This design was run with modified .lib files in place of the original ASAP7 PDK's. Gate delays, capacitances and power were changed (see the excerpt below), so these are not the results of the original ASAP7. The PDK's .lef, .gds and wire RC files are unchanged.

`src/rtl/alu_writeback.sv`:
```
`default_nettype none
// ============================================================================
// Module   : alu_writeback
// Purpose  : Result writeback unit for the ALU datapath. Takes one 16-bit
//            result per valid/ready handshake and stores it into byte-wide
//            little-endian memory, either as a single byte or as a word
//            (low byte at addr, high byte at addr+1, address wraps).
// Ports    : Clock, Reset_n     - rising-edge clock, async active-low reset
//            in_valid/in_ready  - request handshake (ready only when idle)
//            in_data/in_addr    - result word and destination byte address
//            in_byte            - 1 = byte op, 0 = word op
//            in_psw/psw_q       - PSW in / committed PSW (ALU_WB_PSW_EN only)
//            mem_we/mem_addr/mem_wdata/mem_ready - byte write port
//            done               - one-cycle pulse after final byte accepted
// Options  : `define ALU_WB_PSW_EN to add PSW latching and commit.
// Revision : 1.0 - initial release
// ============================================================================
module alu_writeback #(
  parameter int ADDR_W = 16
) (
  input  logic              Clock,
  input  logic              Reset_n,
  input  logic              in_valid,
  output logic              in_ready,
  input  logic [15:0]       in_data,
  input  logic [ADDR_W-1:0] in_addr,
  input  logic              in_byte,
`ifdef ALU_WB_PSW_EN
  input  logic [15:0]       in_psw,
`endif
  output logic              mem_we,
  output logic [ADDR_W-1:0] mem_addr,
  output logic [7:0]        mem_wdata,
  input  logic              mem_ready,
  output logic              done
`ifdef ALU_WB_PSW_EN
  ,
  output logic [15:0]       psw_q
`endif
);

  typedef enum logic [1:0] {
    IDLE  = 2'd0,
    WR_LO = 2'd1,
    WR_HI = 2'd2
  } state_t;

  state_t              state_q, state_d;
  logic [15:0]         data_q;
  logic [ADDR_W-1:0]   addr_q;
  logic                byte_q;
  logic                done_q;
  logic                accept;
  logic                final_ack;

  assign accept = (state_q == IDLE) && in_valid;

  // Final byte of the request is being taken by memory this cycle.
  assign final_ack = mem_ready &&
                     (((state_q == WR_LO) && byte_q) || (state_q == WR_HI));

  always_comb begin
    state_d = state_q;
    case (state_q)
      IDLE:    if (in_valid)  state_d = WR_LO;
      WR_LO:   if (mem_ready) state_d = byte_q ? IDLE : WR_HI;
      WR_HI:   if (mem_ready) state_d = IDLE;
      default: state_d = IDLE;
    endcase
  end

  always_ff @(posedge Clock or negedge Reset_n) begin
    if (!Reset_n) begin
      state_q <= IDLE;
      data_q  <= '0;
      addr_q  <= '0;
      byte_q  <= 1'b0;
      done_q  <= 1'b0;
    end else begin
      state_q <= state_d;
      done_q  <= final_ack;
      if (accept) begin
        data_q <= in_data;
        addr_q <= in_addr;
        byte_q <= in_byte;
      end
    end
  end

`ifdef ALU_WB_PSW_EN
  logic [15:0] psw_lat_q;

  // PSW is latched with the request and committed on the same edge that
  // raises done, so flags and memory become visible together.
  always_ff @(posedge Clock or negedge Reset_n) begin
    if (!Reset_n) begin
      psw_lat_q <= '0;
      psw_q     <= '0;
    end else begin
      if (accept)    psw_lat_q <= in_psw;
      if (final_ack) psw_q     <= psw_lat_q;
    end
  end
`endif

  // Outputs decode straight from the state register so mem_we drops as soon
  // as the asynchronous reset clears it, and stay frozen while stalled.
  assign in_ready  = (state_q == IDLE);
  assign mem_we    = (state_q != IDLE);
  assign mem_addr  = (state_q == WR_HI) ? (addr_q + ADDR_W'(1)) : addr_q;
  assign mem_wdata = (state_q == WR_HI) ? data_q[15:8] : data_q[7:0];
  assign done      = done_q;

endmodule
`default_nettype wire

```
`config.mk`:
```
export PLATFORM = asap7
export DESIGN_NAME = alu_writeback
export DESIGN_NICKNAME = d
export VERILOG_FILES = /design/src/rtl/alu_writeback.sv
export SDC_FILE = /design/constraint.sdc
export NUM_CORES = 1
export LEC_CHECK = 0
export BC_NLDM_LIB_FILES = /design/modified/asap7sc7p5t_AO_RVT_FF_nldm_211120.lib /design/modified/asap7sc7p5t_INVBUF_RVT_FF_nldm_220122.lib /design/modified/asap7sc7p5t_OA_RVT_FF_nldm_211120.lib /design/modified/asap7sc7p5t_SIMPLE_RVT_FF_nldm_211120.lib /design/modified/asap7sc7p5t_SEQ_RVT_FF_nldm_220123.lib
export BUFFER_PORTS_ARGS = -buffer_cell BUFx2_ASAP7_75t_R
export CORE_AREA = 2 2 8.1 11.3
export CORNER = BC
export DETAILED_ROUTE_END_ITERATION = 8
export DIE_AREA = 0 0 10.1 13.3
export MAX_ROUTING_LAYER = M5
export PLACE_DENSITY = 0.79
export SKIP_LAST_GASP = 1
export SLEW_MARGIN = 20
export SYNTH_ARGS = -nofsm -noshare
export SYNTH_HDL_FRONTEND = slang
export SYNTH_SLANG_ARGS = --single-unit
export TNS_END_PERCENT = 50
```
`constraint.sdc`:
```
# times in ps, capacitances in fF
create_clock -name Clock -period 260 [get_ports Clock]
set_clock_uncertainty 15 [all_clocks]
set_input_delay 39 -clock Clock [delete_from_list [all_inputs] [get_ports Clock]]
set_output_delay 39 -clock Clock [all_outputs]
set_load 2 [all_outputs]
```
`asap7_excerpts/config.mk`:
```
# Excerpt of asap7/config.mk
# The design's config.mk overrides what is set with ?=.
export DONT_USE_CELLS          = *x1p*_ASAP7* *xp*_ASAP7*
export DONT_USE_CELLS          += SDF* ICG*
export IO_PLACER_H             ?= M4
export IO_PLACER_V             ?= M5
export PLACE_DENSITY ?= 0.60
export MIN_ROUTING_LAYER       ?= M2
export MIN_CLK_ROUTING_LAYER   ?= M4
export MAX_ROUTING_LAYER       ?= M7
```
`asap7_excerpts/tech.lef`:
```
# Excerpt of asap7/lef/asap7_tech_1x_201209.lef
LAYER M1
  TYPE ROUTING ;
  DIRECTION VERTICAL ;
  PITCH 0.036 ;
  WIDTH 0.018 ;
END M1
LAYER M2
  TYPE ROUTING ;
  DIRECTION HORIZONTAL ;
  WIDTH 0.018 ;
  PITCH 0.045 0.036 ;
END M2
LAYER M3
  TYPE ROUTING ;
  DIRECTION VERTICAL ;
  PITCH 0.036 ;
  WIDTH 0.018 ;
END M3
LAYER M4
  TYPE ROUTING ;
  DIRECTION HORIZONTAL ;
  PITCH 0.048 ;
  WIDTH 0.024 ;
END M4
LAYER M5
  TYPE ROUTING ;
  DIRECTION VERTICAL ;
  PITCH 0.048 ;
  WIDTH 0.024 ;
END M5
LAYER M6
  TYPE ROUTING ;
  DIRECTION HORIZONTAL ;
  PITCH 0.064 ;
  WIDTH 0.032 ;
END M6
LAYER M7
  TYPE ROUTING ;
  DIRECTION VERTICAL ;
  PITCH 0.064 ;
  WIDTH 0.032 ;
  TYPE ROUTING ;
  DIRECTION VERTICAL ;
END M7
# Excerpt of asap7/lef/asap7sc7p5t_28_R_1x_220121a.lef
SITE asap7sc7p5t
  CLASS CORE ;
  SIZE 0.054 BY 0.270 ;
END asap7sc7p5t
```
`asap7_excerpts/setRC.tcl`:
```
# Excerpt of asap7/setRC.tcl
# kohm/um and fF/um, for estimates until the routed wires are extracted.
set_layer_rc -layer M2 -resistance 4.62311E-02 -capacitance 1.84542E-01
set_layer_rc -layer M3 -resistance 3.63251E-02 -capacitance 1.53955E-01
set_layer_rc -layer M4 -resistance 2.03083E-02 -capacitance 1.89434E-01
set_layer_rc -layer M5 -resistance 1.93005E-02 -capacitance 1.71593E-01
set_layer_rc -layer M6 -resistance 1.18619E-02 -capacitance 1.76146E-01
set_layer_rc -layer M7 -resistance 1.25311E-02 -capacitance 1.47030E-01
set_wire_rc -signal -resistance 3.23151E-02 -capacitance 1.73323E-01
set_wire_rc -clock -resistance 5.13971E-02 -capacitance 1.44549E-01
```
`asap7_excerpts/modified/cells.lib`:
```
/* modified .lib (not the original values) */
/* An excerpt, not the whole library; the values are the modified ones that the flow read. It holds,
   for a selection of cell families, the type with the most total area after synthesis of run 1.
   Some cells of the worst setup path after synthesis of run 1 are included. Delay tables are given
   for some arcs of that path, cut to the rows and columns near its slews and loads. Further tables
   are examples, with their first few index points only. All files have the units and conditions of
   the first. Other cells, attributes and tables are omitted. */
/* /design/modified/asap7sc7p5t_AO_RVT_FF_nldm_211120.lib (modified) */
library (asap7sc7p5t_AO_RVT_FF_nldm_211120) {
  delay_model : table_lookup;
  capacitive_load_unit (1,ff);
  leakage_power_unit : "1pW";
  time_unit : "1ps";
  voltage_unit : "1V";
  nom_voltage : 0.77;
  lu_table_template (delay_template_7x7_x1) {
    variable_1 : input_net_transition;
    variable_2 : total_output_net_capacitance;
  }
  power_lut_template (power_template_7x7_x1) {
    variable_1 : input_transition_time;
    variable_2 : total_output_net_capacitance;
  }
  cell (AO21x1_ASAP7_75t_R) {
    area : 0.08748;
    leakage_power () {
      value : 136.965;
    }
    pin (Y) {
      direction : output;
      function : "(A1 * A2) + (B)";
      timing () {
        related_pin : "A1";
        timing_sense : positive_unate;
        timing_type : combinational;
        cell_rise (delay_template_7x7_x1) {
          index_1 ("5, 10");
          index_2 ("0.72, 1.44");
          values ( \
            "13.7822, 16.3247", \
            "14.7635, 17.3102" \
          );
        }
      }
      internal_power () {
        related_pin : "B";
        when : "(!A1 * !A2)";
        rise_power (power_template_7x7_x1) {
          index_1 ("5, 10");
          index_2 ("0.72, 1.44, 2.88");
          values ( \
            "0.159441, 0.166941, 0.173446", \
            "0.151785, 0.157957, 0.16469" \
          );
        }
      }
    }
    pin (A1) {
      direction : input;
      capacitance : 0.582808;
      rise_capacitance : 0.582808;
      fall_capacitance : 0.574901;
    }
    pin (A2) {
      direction : input;
      capacitance : 0.596123;
      rise_capacitance : 0.596123;
      fall_capacitance : 0.595961;
    }
    pin (B) {
      direction : input;
      capacitance : 0.596395;
      rise_capacitance : 0.589209;
      fall_capacitance : 0.596395;
    }
  }
}
/* /design/modified/asap7sc7p5t_INVBUF_RVT_FF_nldm_220122.lib (modified) */
library (asap7sc7p5t_INVBUF_RVT_FF_nldm_211120) {
  lu_table_template (delay_template_7x7_x1) {
    variable_1 : input_net_transition;
    variable_2 : total_output_net_capacitance;
  }
  cell (BUFx2_ASAP7_75t_R) {
    area : 0.0729;
    leakage_power () {
      value : 148.733;
    }
    pin (Y) {
      direction : output;
      function : "A";
    }
    pin (A) {
      direction : input;
      capacitance : 0.605894;
      rise_capacitance : 0.605894;
      fall_capacitance : 0.605541;
    }
  }
  cell (BUFx6f_ASAP7_75t_R) {
    area : 0.1458;
    pin (Y) {
      direction : output;
      function : "A";
      timing () {
        related_pin : "A";
        timing_sense : positive_unate;
        timing_type : combinational;
        cell_fall (delay_template_7x7_x1) {
          index_1 ("10, 20");
          index_2 ("5.76, 11.52");
          values ( \
            "17.5314, 20.7616", \
            "21.1591, 24.3301" \
          );
        }
      }
    }
    pin (A) {
      direction : input;
      capacitance : 1.39982;
      rise_capacitance : 1.39982;
      fall_capacitance : 1.3961;
    }
  }
  cell (INVx1_ASAP7_75t_R) {
    area : 0.04374;
    leakage_power () {
      value : 46.315;
    }
    pin (Y) {
      direction : output;
      function : "!A";
    }
    pin (A) {
      direction : input;
      capacitance : 0.861482;
      rise_capacitance : 0.861434;
      fall_capacitance : 0.861482;
    }
  }
  cell (INVx3_ASAP7_75t_R) {
    area : 0.0729;
    pin (Y) {
      direction : output;
      function : "!A";
      timing () {
        related_pin : "A";
        timing_sense : negative_unate;
        timing_type : combinational;
        cell_fall (delay_template_7x7_x1) {
          index_1 ("10, 20, 40");
          index_2 ("1.44, 2.88, 5.76, 11.52");
          values ( \
            "5.811, 7.70352, 10.7087, 15.9877", \
            "7.20984, 9.80207, 13.7676, 19.8875", \
            "8.94571, 12.3482, 17.6867, 25.8419" \
          );
        }
      }
    }
    pin (A) {
      direction : input;
      capacitance : 2.46891;
      rise_capacitance : 2.46792;
      fall_capacitance : 2.46891;
    }
  }
}
/* /design/modified/asap7sc7p5t_OA_RVT_FF_nldm_211120.lib (modified) */
library (asap7sc7p5t_OA_RVT_FF_nldm_211120) {
  lu_table_template (delay_template_7x7_x1) {
    variable_1 : input_net_transition;
    variable_2 : total_output_net_capacitance;
  }
  cell (OA211x2_ASAP7_75t_R) {
    area : 0.11664;
    leakage_power () {
      value : 183.483;
    }
    pin (Y) {
      direction : output;
      function : "(A1 * B * C) + (A2 * B * C)";
      timing () {
        related_pin : "A1";
        timing_sense : positive_unate;
        timing_type : combinational;
        cell_rise (delay_template_7x7_x1) {
          index_1 ("5, 10, 20");
          index_2 ("1.44, 2.88");
          values ( \
            "19.7462, 22.6884", \
            "21.1943, 24.0389", \
            "23.9823, 26.896" \
          );
        }
      }
    }
    pin (A1) {
      direction : input;
      capacitance : 0.562813;
      rise_capacitance : 0.558105;
      fall_capacitance : 0.562813;
    }
    pin (A2) {
      direction : input;
      capacitance : 0.593236;
      rise_capacitance : 0.59287;
      fall_capacitance : 0.593236;
    }
    pin (B) {
      direction : input;
      capacitance : 0.454498;
      rise_capacitance : 0.454498;
      fall_capacitance : 0.447503;
    }
    pin (C) {
      direction : input;
      capacitance : 0.465151;
      rise_capacitance : 0.465151;
      fall_capacitance : 0.456708;
    }
  }
}
/* /design/modified/asap7sc7p5t_SIMPLE_RVT_FF_nldm_211120.lib (modified) */
library (asap7sc7p5t_SIMPLE_RVT_FF_nldm_250407) {
  lu_table_template (delay_template_7x7) {
    variable_1 : input_net_transition;
    variable_2 : total_output_net_capacitance;
  }
  power_lut_template (power_template_7x7) {
    variable_1 : input_transition_time;
    variable_2 : total_output_net_capacitance;
  }
  cell (AND3x1_ASAP7_75t_R) {
    area : 0.08748;
    cell_leakage_power : 114.778;
    leakage_power () {
      value : 114.778;
    }
    pin (Y) {
      direction : output;
      function : "(A * B * C)";
      timing () {
        related_pin : "A";
        timing_sense : positive_unate;
        timing_type : combinational;
        cell_rise (delay_template_7x7) {
          index_1 ("5, 10");
          index_2 ("0.72, 1.44");
          values ( \
            "20.043, 23.3005", \
            "21.6409, 24.8803" \
          );
        }
      }
    }
    pin (A) {
      direction : input;
      capacitance : 0.783986;
      rise_capacitance : 0.782906;
      fall_capacitance : 0.783986;
    }
    pin (B) {
      direction : input;
      capacitance : 0.734936;
      rise_capacitance : 0.734936;
      fall_capacitance : 0.721531;
    }
    pin (C) {
      direction : input;
      capacitance : 0.7745;
      rise_capacitance : 0.7745;
      fall_capacitance : 0.760174;
    }
  }
  cell (NAND2x1_ASAP7_75t_R) {
    area : 0.08748;
    cell_leakage_power : 97.8506;
    leakage_power () {
      value : 97.8506;
    }
    pin (Y) {
      direction : output;
      function : "(!A) + (!B)";
      timing () {
        related_pin : "A";
        timing_sense : negative_unate;
        timing_type : combinational;
        cell_rise (delay_template_7x7) {
          index_1 ("5, 10");
          index_2 ("0.72, 1.44");
          values ( \
            "6.7468, 8.48876", \
            "8.17276, 9.92513" \
          );
        }
      }
    }
    pin (A) {
      direction : input;
      capacitance : 0.981872;
      rise_capacitance : 0.981872;
      fall_capacitance : 0.951232;
    }
    pin (B) {
      direction : input;
      capacitance : 0.9833;
      rise_capacitance : 0.981835;
      fall_capacitance : 0.9833;
    }
  }
  cell (NOR2x1_ASAP7_75t_R) {
    area : 0.08748;
    cell_leakage_power : 52.7538;
    leakage_power () {
      value : 52.7538;
    }
    pin (Y) {
      direction : output;
      function : "(!A * !B)";
      timing () {
        related_pin : "A";
        timing_sense : negative_unate;
        timing_type : combinational;
        cell_rise (delay_template_7x7) {
          index_1 ("5, 10");
          index_2 ("0.72, 1.44, 2.88");
          values ( \
            "8.30596, 10.6185, 15.1415", \
            "9.79789, 12.1842, 16.7298" \
          );
        }
      }
      internal_power () {
        related_pin : "B";
        rise_power (power_template_7x7) {
          index_1 ("5, 10");
          index_2 ("0.72, 1.44, 2.88");
          values ( \
            "0.629399, 0.643945, 0.655643", \
            "0.613227, 0.62529, 0.641186" \
          );
        }
      }
    }
    pin (A) {
      direction : input;
      capacitance : 1.13302;
      rise_capacitance : 1.09486;
      fall_capacitance : 1.13302;
    }
    pin (B) {
      direction : input;
      capacitance : 1.14836;
      rise_capacitance : 1.14836;
      fall_capacitance : 1.14632;
    }
  }
  cell (OR3x1_ASAP7_75t_R) {
    area : 0.08748;
    cell_leakage_power : 137.605;
    leakage_power () {
      value : 137.605;
    }
    pin (Y) {
      direction : output;
      function : "(A) + (B) + (C)";
    }
    pin (A) {
      direction : input;
      capacitance : 0.627547;
      rise_capacitance : 0.627547;
      fall_capacitance : 0.626368;
    }
    pin (B) {
      direction : input;
      capacitance : 0.58866;
      rise_capacitance : 0.577402;
      fall_capacitance : 0.58866;
    }
    pin (C) {
      direction : input;
      capacitance : 0.620417;
      rise_capacitance : 0.607836;
      fall_capacitance : 0.620417;
    }
  }
  cell (OR5x1_ASAP7_75t_R) {
    area : 0.11664;
    pin (Y) {
      direction : output;
      function : "(A) + (B) + (C) + (D) + (E)";
      timing () {
        related_pin : "B";
        timing_sense : positive_unate;
        timing_type : combinational;
        cell_fall (delay_template_7x7) {
          index_1 ("10, 20, 40");
          index_2 ("0.72, 1.44");
          values ( \
            "25.7179, 28.5711", \
            "27.581, 30.4367", \
            "31.2287, 34.1236" \
          );
        }
      }
      timing () {
        related_pin : "C";
        timing_sense : positive_unate;
        timing_type : combinational;
        cell_fall (delay_template_7x7) {
          index_1 ("5, 10, 20, 40");
          index_2 ("0.72, 1.44");
          values ( \
            "26.7608, 29.6229", \
            "27.6116, 30.4719", \
            "29.2267, 32.0846", \
            "32.1664, 35.0734" \
          );
        }
      }
    }
    pin (A) {
      direction : input;
      capacitance : 0.544646;
      rise_capacitance : 0.544646;
      fall_capacitance : 0.542819;
    }
    pin (B) {
      direction : input;
      capacitance : 0.501579;
      rise_capacitance : 0.490641;
      fall_capacitance : 0.501579;
    }
    pin (C) {
      direction : input;
      capacitance : 0.499655;
      rise_capacitance : 0.488186;
      fall_capacitance : 0.499655;
    }
    pin (D) {
      direction : input;
      capacitance : 0.500045;
      rise_capacitance : 0.487685;
      fall_capacitance : 0.500045;
    }
    pin (E) {
      direction : input;
      capacitance : 0.539183;
      rise_capacitance : 0.526036;
      fall_capacitance : 0.539183;
    }
  }
  cell (TIEHIx1_ASAP7_75t_R) {
    area : 0.04374;
    cell_leakage_power : 1.27997;
    leakage_power () {
      value : 1.27997;
    }
    pin (H) {
      direction : output;
      function : "1";
    }
  }
  cell (XOR2x2_ASAP7_75t_R) {
    area : 0.16038;
    cell_leakage_power : 301.245;
    leakage_power () {
      value : 301.245;
    }
    pin (Y) {
      direction : output;
      function : "(A * !B) + (!A * B)";
      timing () {
        related_pin : "B";
        timing_sense : non_unate;
        timing_type : combinational;
        cell_rise (delay_template_7x7) {
          index_1 ("10, 20, 40");
          index_2 ("1.44, 2.88, 5.76");
          values ( \
            "32.248, 35.5826, 41.2584", \
            "36.0074, 39.3391, 45.0178", \
            "41.632, 44.9489, 50.6202" \
          );
        }
      }
    }
    pin (A) {
      direction : input;
      capacitance : 0.876327;
      rise_capacitance : 0.808473;
      fall_capacitance : 0.876327;
    }
    pin (B) {
      direction : input;
      capacitance : 0.951931;
      rise_capacitance : 0.951931;
      fall_capacitance : 0.946176;
    }
  }
}
/* /design/modified/asap7sc7p5t_SEQ_RVT_FF_nldm_220123.lib (modified) */
library (asap7sc7p5t_SEQ_RVT_FF_nldm_220123) {
  lu_table_template (delay_template_7x7) {
    variable_1 : input_net_transition;
    variable_2 : total_output_net_capacitance;
  }
  power_lut_template (passive_power_template_7x1) {
    variable_1 : input_transition_time;
  }
  cell (DFFASRHQNx1_ASAP7_75t_R) {
    area : 0.37908;
    leakage_power () {
      value : 223.085;
    }
    pin (QN) {
      direction : output;
      function : "IQN";
      timing () {
        related_pin : "CLK";
        timing_sense : non_unate;
        timing_type : rising_edge;
        cell_rise (delay_template_7x7) {
          index_1 ("5, 10");
          index_2 ("2.88, 5.76, 11.52");
          values ( \
            "41.6749, 50.3851, 65.2018", \
            "43.0501, 51.7585, 66.6085" \
          );
        }
      }
    }
    pin (CLK) {
      direction : input;
      capacitance : 0.4629;
      rise_capacitance : 0.4629;
      fall_capacitance : 0.462721;
      internal_power () {
        when : "(!D * !RESETN * !SETN * !QN)";
        rise_power (passive_power_template_7x1) {
          index_1 ("5, 10");
          values ( \
            "0.45492, 0.448338" \
          );
        }
      }
    }
    pin (D) {
      direction : input;
      capacitance : 0.573555;
      rise_capacitance : 0.573555;
      fall_capacitance : 0.57087;
    }
    pin (RESETN) {
      direction : input;
      capacitance : 0.738676;
      rise_capacitance : 0.738676;
      fall_capacitance : 0.736279;
    }
    pin (SETN) {
      direction : input;
      capacitance : 1.0713;
      rise_capacitance : 1.06914;
      fall_capacitance : 1.0713;
    }
    ff (IQN,IQNN) {
      clear : "!SETN";
      clocked_on : "CLK";
      next_state : "!D";
      preset : "!RESETN";
    }
  }
}
```
Results with the modified .lib:
Cells and area after synthesis of run 1, for the excerpt's cell types
- cells by type (cell ; number ; area (um^2)):
    DFFASRHQNx1 ; 36 ; 13.647
    NOR2x1 ; 35 ; 3.062
    AO21x1 ; 33 ; 2.887
    XOR2x2 ; 10 ; 1.604
    AND3x1 ; 8 ; 0.700
    OR3x1 ; 8 ; 0.700
    BUFx2 ; 7 ; 0.510
    OR5x1 ; 4 ; 0.467
    BUFx6f ; 2 ; 0.292
    INVx1 ; 6 ; 0.262
    NAND2x1 ; 3 ; 0.262
    OA211x2 ; 1 ; 0.117
    INVx3 ; 1 ; 0.073
    TIEHIx1 ; 1 ; 0.044
    types not in the excerpt (12) ; 29 ; 3.455
    all cells ; 184 ; 28.081

Cell delays on the worst setup path before layout of run 1
No wires, ideal clock.
- path kind: register to output
- launch clock arrival: 0.0 ps
- arcs (cell ; timing arc ; edge in and out ; slew at the input (ps) ; output load (fF) ; arc delay (ps) ; output arrival (ps)):
    DFFASRHQNx1 ; CLK -> QN ; rise -> rise ; 0.0 ; 5.71 ; 48.8 ; 48.8
    INVx3 ; A -> Y ; rise -> fall ; 39.2 ; 3.83 ; 14.0 ; 62.8
    OR5x1 ; B -> Y ; fall -> fall ; 17.5 ; 1.40 ; 29.8 ; 92.6
    BUFx6f ; A -> Y ; fall -> fall ; 13.8 ; 6.09 ; 19.1 ; 111.7
    OR5x1 ; C -> Y ; fall -> fall ; 10.2 ; 0.95 ; 28.5 ; 140.3
    XOR2x2 ; B -> Y ; fall -> rise ; 11.4 ; 2.00 ; 34.1 ; 174.3
- arrival time: 174.3 ps
- required time: 206.0 ps
- slack: 31.7 ps

Results with the modified .lib:
==> metrics.md, run 1 <==
| Metric | Value |
|---|---|
| Mean Syn Cell Area | `0.153 sq um` |
| Crit Path Class | `flip-flop to output pin` |
| Largest net degree at the start of global routing | `37` |
| Seq/Total Area, Yosys | `between 40% and 50%` |
| Antenna viol nets, final | `0` |
| Crit end category | `output pin` |
| Tmin final | `approximately 270 ps` |
| Routed len/inst | `1.55 microns` |
| Failing checks | `negative setup slack` |
| Chip height | `around 13 microns` |
| Via count | `2215` |
| First-pass DRT Iterations | `3` |
| Worst r2r src | `state_q[0]` |
| Die Area | `between 100 and 150 sq um` |
| Clock root cell | `BUFx2` |
| M4 Routed Length | `65 microns` |
| Mapped cell area | `around 28 sq um` |
| Peak VDD IR | `between 6000 and 7000 uV` |
| CTS Buf Count | `5` |
| Antenna diode count | `0` |
| Worst setup path startpoint | `state_q[1]` |
| Tcrit/Tclk final | `105%` |
| #FFs+latches synth | `36` |
| Total power | `1.61 mW` |
| Overall Global Routing Usage | `~7.5%` |
| DR DRC count | `0` |
| Initial core utilization | `a little over half` |
| Initial drt markers | `28` |
| # IOs | `64` |
| Post-Syn Instances | `between 150 and 200` |
| CTS tree | `built` |
| Worst Path Max Fanout | `8` |
| M3 wire len | `304 microns` |
| Max_cap viols | `0` |
| Pwr dens | `~40000 nW/um^2` |
| Clock sink total | `36` |
| First-pass GRT wire length | `991 microns` |
| Post-synth cell types | `26` |
| Worst-Margin Slew | `~130 ps` |
| M2 WL | `between 150 and 200 microns` |
| FP Rows | `33` |
| Post-route setup slack | `-14.2 ps` |
| Ratio of cells with drive above 1 in the final layout | `~45%` |
| Drt total wl | `between 600 and 700 microns` |
| Clock Tree Buf Depth | `2` |
| Vias in the first global route | `about 2200` |
| WP data required | `about 210 ps` |
| Die Span X | `10.1 microns` |
| Depth of the CTS H-tree | `2` |
| DR vias/cell | `about 5.6` |
| Lkg Pwr | `31.3 nW` |
| # nets final | `~370` |
| Final Wtd Congestion | `about 0.56` |
| Slew Viols, Final | `0` |
| Most frequent cells in the layout | `BUFx2 (88), DFFASRHQNx1 (36), TIEHIx1 (36)` |
| Unrepaired setup endpoints after global routing | `true` |
| Worst hold path class | `primary input to async pin` |
| Area growth, synth to finish | `44.7%` |
| Worst-Skew Late Latency | `between 40 and 50 ps` |
| Yosys warnings | `1` |
| CP arrival | `220 ps` |
| Status | `finished, violations left` |
| # setup viols final | `11` |
| Clock transition at the registers of the reported paths | `about 29 ps` |
| Hold_ws | `4.70 ps` |
| Slew headroom | `59.8%` |
| Commonest non-fill, non-tap cell in the layout | `BUFx2` |
| Final hold vios | `0` |
| DP Wirelength | `about 470 microns` |
| F_max | `approximately 3.6 GHz` |
| Port Buffer Count | `63` |
| Setup crit start kind | `flip-flop` |
| Core area | `~54 sq um` |
| Grt ovf | `0` |
worst paths after layout:
kind	endpoint	slack, ps	cells after the start
min in group Clock	addr_q[2]	7	3
setup reg to reg	addr_q[6]	40	5
hold reg to reg	done	32	2
max in group asynchronous	addr_q[4]	201	1
setup / recovery	mem_addr[15]	-14	4
hold / removal	data_q[4]	5	1
logic make-up (layout without fill, tap and decap cells):
group,Yosys count,count (layout),share of synthesized area (%)
AO/OA/AOI/OAI,45,45,15.2
XOR/XNOR,15,15,8.62
buffers and inverters,18,132,4.78
flip-flops,36,36,48.6
other,1,36,0.156
AND/OR/NAND/NOR,69,69,22.6
stage by stage:
| step | setup WS [ps] | std cells | TNS, ps | cell area, sq um | utilization [%] |
|---|---|---|---|---|---|
| 2_1_floorplan | 31.7 | 219 | 0 | 29.6 | - |
| 3_3_place_gp | 22.3 | 346 | 0 | 36.0 | 66.9 |
| 3_5_place_dp | 20.0 | 346 | 0 | 36.0 | 66.9 |
| 4_1_cts | -16.8 | 394 | -160 | 40.1 | 74.3 |
| 5_1_grt | -21.8 | 399 | -215 | 40.6 | 75.4 |
| 6_report | -14.2 | 399 | -88.3 | 40.6 | 75.4 |
cell usage after synthesis, drive strengths merged:
| cell | instances | area share, % |
|---|---|---|
| OR2 | 1 | 0.31 |
| DFFASRHQN | 36 | 49 |
| XOR2 | 10 | 5.7 |
| AND4 | 1 | 0.36 |
| OA21 | 1 | 0.36 |
| OR3 | 8 | 2.5 |
| AND3 | 9 | 3.2 |
| XNOR2 | 5 | 2.9 |
| BUF | 11 | 3.6 |
| TIEHI | 1 | 0.16 |
| OR4 | 5 | 1.8 |
| NAND2 | 3 | 0.93 |
| OR5 | 4 | 1.7 |
| AOI21 | 9 | 3.7 |
| INV | 7 | 1.2 |
| AND2 | 3 | 0.93 |
| OA211 | 1 | 0.42 |
| NOR2 | 35 | 11 |
| OAI21 | 1 | 0.42 |
| AO21 | 33 | 10 |
report_power, final:
part | internal [mW] | switching, mW
combinational | 0.540 | 0.326
sequential | 0.478 | 0.0996
clock | 0.104 | 0.0663
total | 1.12 | 0.492
routing by layer:
metal | global-route usage [%] | part of all wire, % | vias up
M1 | - | - | 878
M2 | 10.2 | 32 | 1155
M3 | 11.8 | 49 | 144
M4 | 2.97 | 11 | 38
M5 | 3.30 | 7.9 | 0
M6 | - | 0 | 0
M7 | - | 0 | -
sequential cells by signal, summed over array words and instances, names as in the netlist:
name     count
addr_q      16
byte_q       1
data_q      16
done         1
state_q      2
critical path: stages, from the launching register on:
cell and delay (ps):
DFFASRHQNx1 50, OR5x2 46, OR5x1 30, XOR2x2 31, BUFx3 16
layout make-up:
class / count / area [sq um]
clock buffer: 8 / 0.831
tie: 36 / 1.57
fill: 255 / 13.3
tap: 66 / 1.92
sequential: 36 / 13.6
multi-input combinational: 129 / 13.1
inverter: 7 / 0.379
timing repair buffer: 117 / 9.20
timing repair:
item                                    in CTS  in global routing
endpoints found under the hold margin       33                  2
endpoints found under the setup margin      22                 21
gates resized for setup                     12                  9
hold buffers                                33                  2
pin swaps                                   19                  3
setup buffers                                7                  3
Power figures use the tool's default switching activity.
==> inputs of run 2 (changes only) <==
- CORE_AREA: 2 2 8.1 11.3 -> 2 2 9.4 9.6
- DIE_AREA: 0 0 10.1 13.3 -> 0 0 11.4 11.6
- PLACE_DENSITY: 0.79 -> 0.8
Results with the modified .lib:
==> metrics.md, run 2 (synthesis gave the netlist of run 1 again) <==
| Metric | Value |
|---|---|
| Worst hold path class | `primary input to flip-flop (was primary input to async pin)` |
| Clock transition at the registers of the reported paths | `25 ps (was 29 ps)` |
| # setup viols final | `13 (was 11)` |
| Unrepaired setup endpoints after global routing | `true (unchanged)` |
| Flop2flop setup slack | `32 ps (was 40 ps)` |
| Clock sink total | `36 (unchanged)` |
| F_max | `3.62 GHz (was 3.65 GHz)` |
| DR vias/cell | `5.84 (was 5.55)` |
| WP data required | `206 ps (about the same)` |
| Post-route design area | `40.1 sq um (was 40.6 sq um)` |
| FP Rows | `27 (was 33)` |
| FF-to-FF path depth | `5 (unchanged)` |
| Pwr dens | `39500 nW/um^2 (was 39700 nW/um^2)` |
| Post-place setup slack | `22.8 ps (was 20.0 ps)` |
| Initial drt markers | `55 (was 28)` |
| Clock Tree Buf Depth | `2 (unchanged)` |
| Setup crit start kind | `flip-flop (unchanged)` |
| Min-delay src | `in_addr[7]` |
| Port Buffer Count | `63 (unchanged)` |
| Crit Path Class | `flip-flop to output pin (unchanged)` |
| First-pass GRT wire length | `1040 microns (was 991 microns)` |
| Switching share of power | `31.2% (was 30.5%)` |
| Tmin final | `276 ps (was 274 ps)` |
| Worst r2r src | `state_q[0] (unchanged)` |
| Clock root cell | `BUFx2 (unchanged)` |
| Chip height | `11.6 microns (was 13.3 microns)` |
| Commonest non-fill, non-tap cell in the layout | `BUFx2 (unchanged)` |
| Initial core utilization | `52.5% (was 52.1%)` |
| Antenna diode count | `0 (unchanged)` |
| Net Switching | `0.495 mW (was 0.492 mW)` |
| Most frequent cells in the layout | `BUFx2 (94), DFFASRHQNx1 (36), TIEHIx1 (36) (was BUFx2 (88), DFFASRHQNx1 (36), TIEHIx1 (36))` |
| Core area | `53.5 sq um (was 53.9 sq um)` |
| Tcrit/Tclk final | `106% (was 105%)` |
| CP arrival | `222 ps (was 220 ps)` |
| Flop pwr share | `36.7% (was 35.8%)` |
| Int Power | `1.09 mW (was 1.12 mW)` |
| Worst-Margin Slew | `125 ps (was 129 ps)` |
| Slew headroom | `61.1% (was 59.8%)` |
| Fillers | `272 (was 255)` |
| Routed len/inst | `1.68 microns (was 1.55 microns)` |
| Clock group share of total power | `8.9% (was 10.5%)` |
| DP Wirelength | `465 microns (was 468 microns)` |
| Failing checks | `negative setup slack (unchanged)` |
| Hold path endpoint | `addr_q[7]` |
| Largest registers | `addr_q: 16 flops, data_q: 16 flops, state_q: 2 flops (unchanged)` |
| Logic gate share of total power | `54.4% (was 53.7%)` |
| Via count | `2259 (was 2215)` |
| R2R Path End | `addr_q[6] (unchanged)` |
| # IOs | `64 (unchanged)` |
| Worst-Skew Late Latency | `43 ps (was 46 ps)` |
| Number of placed instances, taps included | `333 (was 346)` |
| First-pass DRT Iterations | `2 (was 3)` |
| Vias in the first global route | `2169 (was 2174)` |
| Largest net degree at the start of global routing | `37 (unchanged)` |
| Post-route setup slack | `-16.3 ps (was -14.2 ps)` |
| Peak VDD IR | `7100 uV (was 6590 uV)` |
| Slew Viols, Final | `0 (unchanged)` |
| Antenna viol nets, final | `0 (unchanged)` |
| # nets final | `369 (unchanged)` |
| Worst Path Max Fanout | `8 (unchanged)` |
| CTS tree | `built (unchanged)` |
| Ratio of cells with drive above 1 in the final layout | `45.3% (was 45.0%)` |
| Lkg Pwr | `31.2 nW (was 31.3 nW)` |
| Crit end category | `output pin (unchanged)` |
| Grt ovf | `0 (unchanged)` |
| Depth of the CTS H-tree | `2 (unchanged)` |
| Die Span X | `11.4 microns (was 10.1 microns)` |
| Area after DPL | `35.6 sq um (was 36.0 sq um)` |
| Die Area | `132 sq um (was 134 sq um)` |
| CTS Buf Count | `5 (unchanged)` |
| DR DRC count | `0 (unchanged)` |
| Final core utilization | `75.0% (was 75.4%)` |
| Final Wtd Congestion | `0.617 (was 0.563)` |
| Hold depth | `4` |
| Status | `finished, violations left (unchanged)` |
| Final hold vios | `0 (unchanged)` |
| Overall Global Routing Usage | `7.79% (was 7.51%)` |
| Layout Cells excl Fill | `387 (was 399)` |
| Drt total wl | `652 microns (was 619 microns)` |
| Max_cap viols | `0 (unchanged)` |
| Area growth, synth to finish | `42.9% (was 44.7%)` |
## run 2: cell count changes in the layout (fill, tap and decap cells not counted)
| cell | change |
|---|---|
| BUFx3 | -4 |
| BUFx6f | -2 |
| NAND2x1 | -1 |
| BUFx2 | +6 |
| NAND2x2 | +1 |
## run 2: final cells by class
| type | instances | area, sq um | share of cell area (%) |
|---|---|---|---|
| flip-flops and latches | 36 | 13.6 | 34.0 |
| multi-input cells | 129 | 13.1 | 32.7 |
| well taps | 54 | 1.57 | 3.92 |
| clock buffers | 8 | 0.685 | 1.71 |
| repair buffers | 117 | 9.14 | 22.8 |
| inverters | 7 | 0.379 | 0.944 |
| tie cells | 36 | 1.57 | 3.92 |
## run 2: routing by layer
metal  part of all wire, %  vias up  wire, microns  GRT usage [%]
M6                       0        0              0              -
M7                       0        -              0              -
M4                     7.8       39             51           2.03
M5                     7.7        0             50           3.07
M3                      48      138            310           11.7
M1                       -      877              -              -
M2                      37     1205            240           12.4
## run 2: what timing repair did
action | 4_1_cts | 5_1_grt
hold endpoints to repair | 33 | 0
endpoints found under the setup margin | 22 | 22
setup buffers | 8 | 6
hold buffers | 33 | 0
pin swaps | 15 | 5
gates resized for setup | 11 | 6
## run 2: through the flow
stage / hold slack [ps] / total power, mW / TNS (ps)
3_3_place_gp: 33.4 / 1.33 / 0
3_5_place_dp: 33.5 / 1.34 / 0
6_report: 3.15 / 1.58 / -128
5_1_grt: 0.361 / 1.63 / -227
4_1_cts: 1.37 / 1.55 / -158
2_1_floorplan: 8.79 / 1.11 / 0
## run 2: critical path, stage by stage (launching register included)
cell and delay [ps]:
DFFASRHQNx1 48, INVx3 10, OR5x2 40, OR5x1 31, XOR2x2 31, BUFx3 16
## run 2: worst max path at each step
stage	to	startpoint	cells after the start	slack, ps
2_1_floorplan	mem_addr[15]	state_q[0]	5	32
3_3_place_gp	mem_addr[15]	state_q[0]	5	23
3_5_place_dp	mem_addr[15]	state_q[0]	5	23
4_1_cts	mem_addr[15]	addr_q[0]	4	-17
5_1_grt	mem_addr[15]	state_q[0]	5	-23
6_report	mem_addr[15]	state_q[0]	5	-16
## run 2: power groups by stage
stage | clock network [mW] | logic [mW] | registers [mW]
finish | 0.140 | 0.862 | 0.582
global route | 0.149 | 0.895 | 0.588
CTS | 0.144 | 0.822 | 0.584
detailed placement | 0 | 0.738 | 0.601
global placement | 0 | 0.734 | 0.598
floorplan | 0 | 0.517 | 0.596
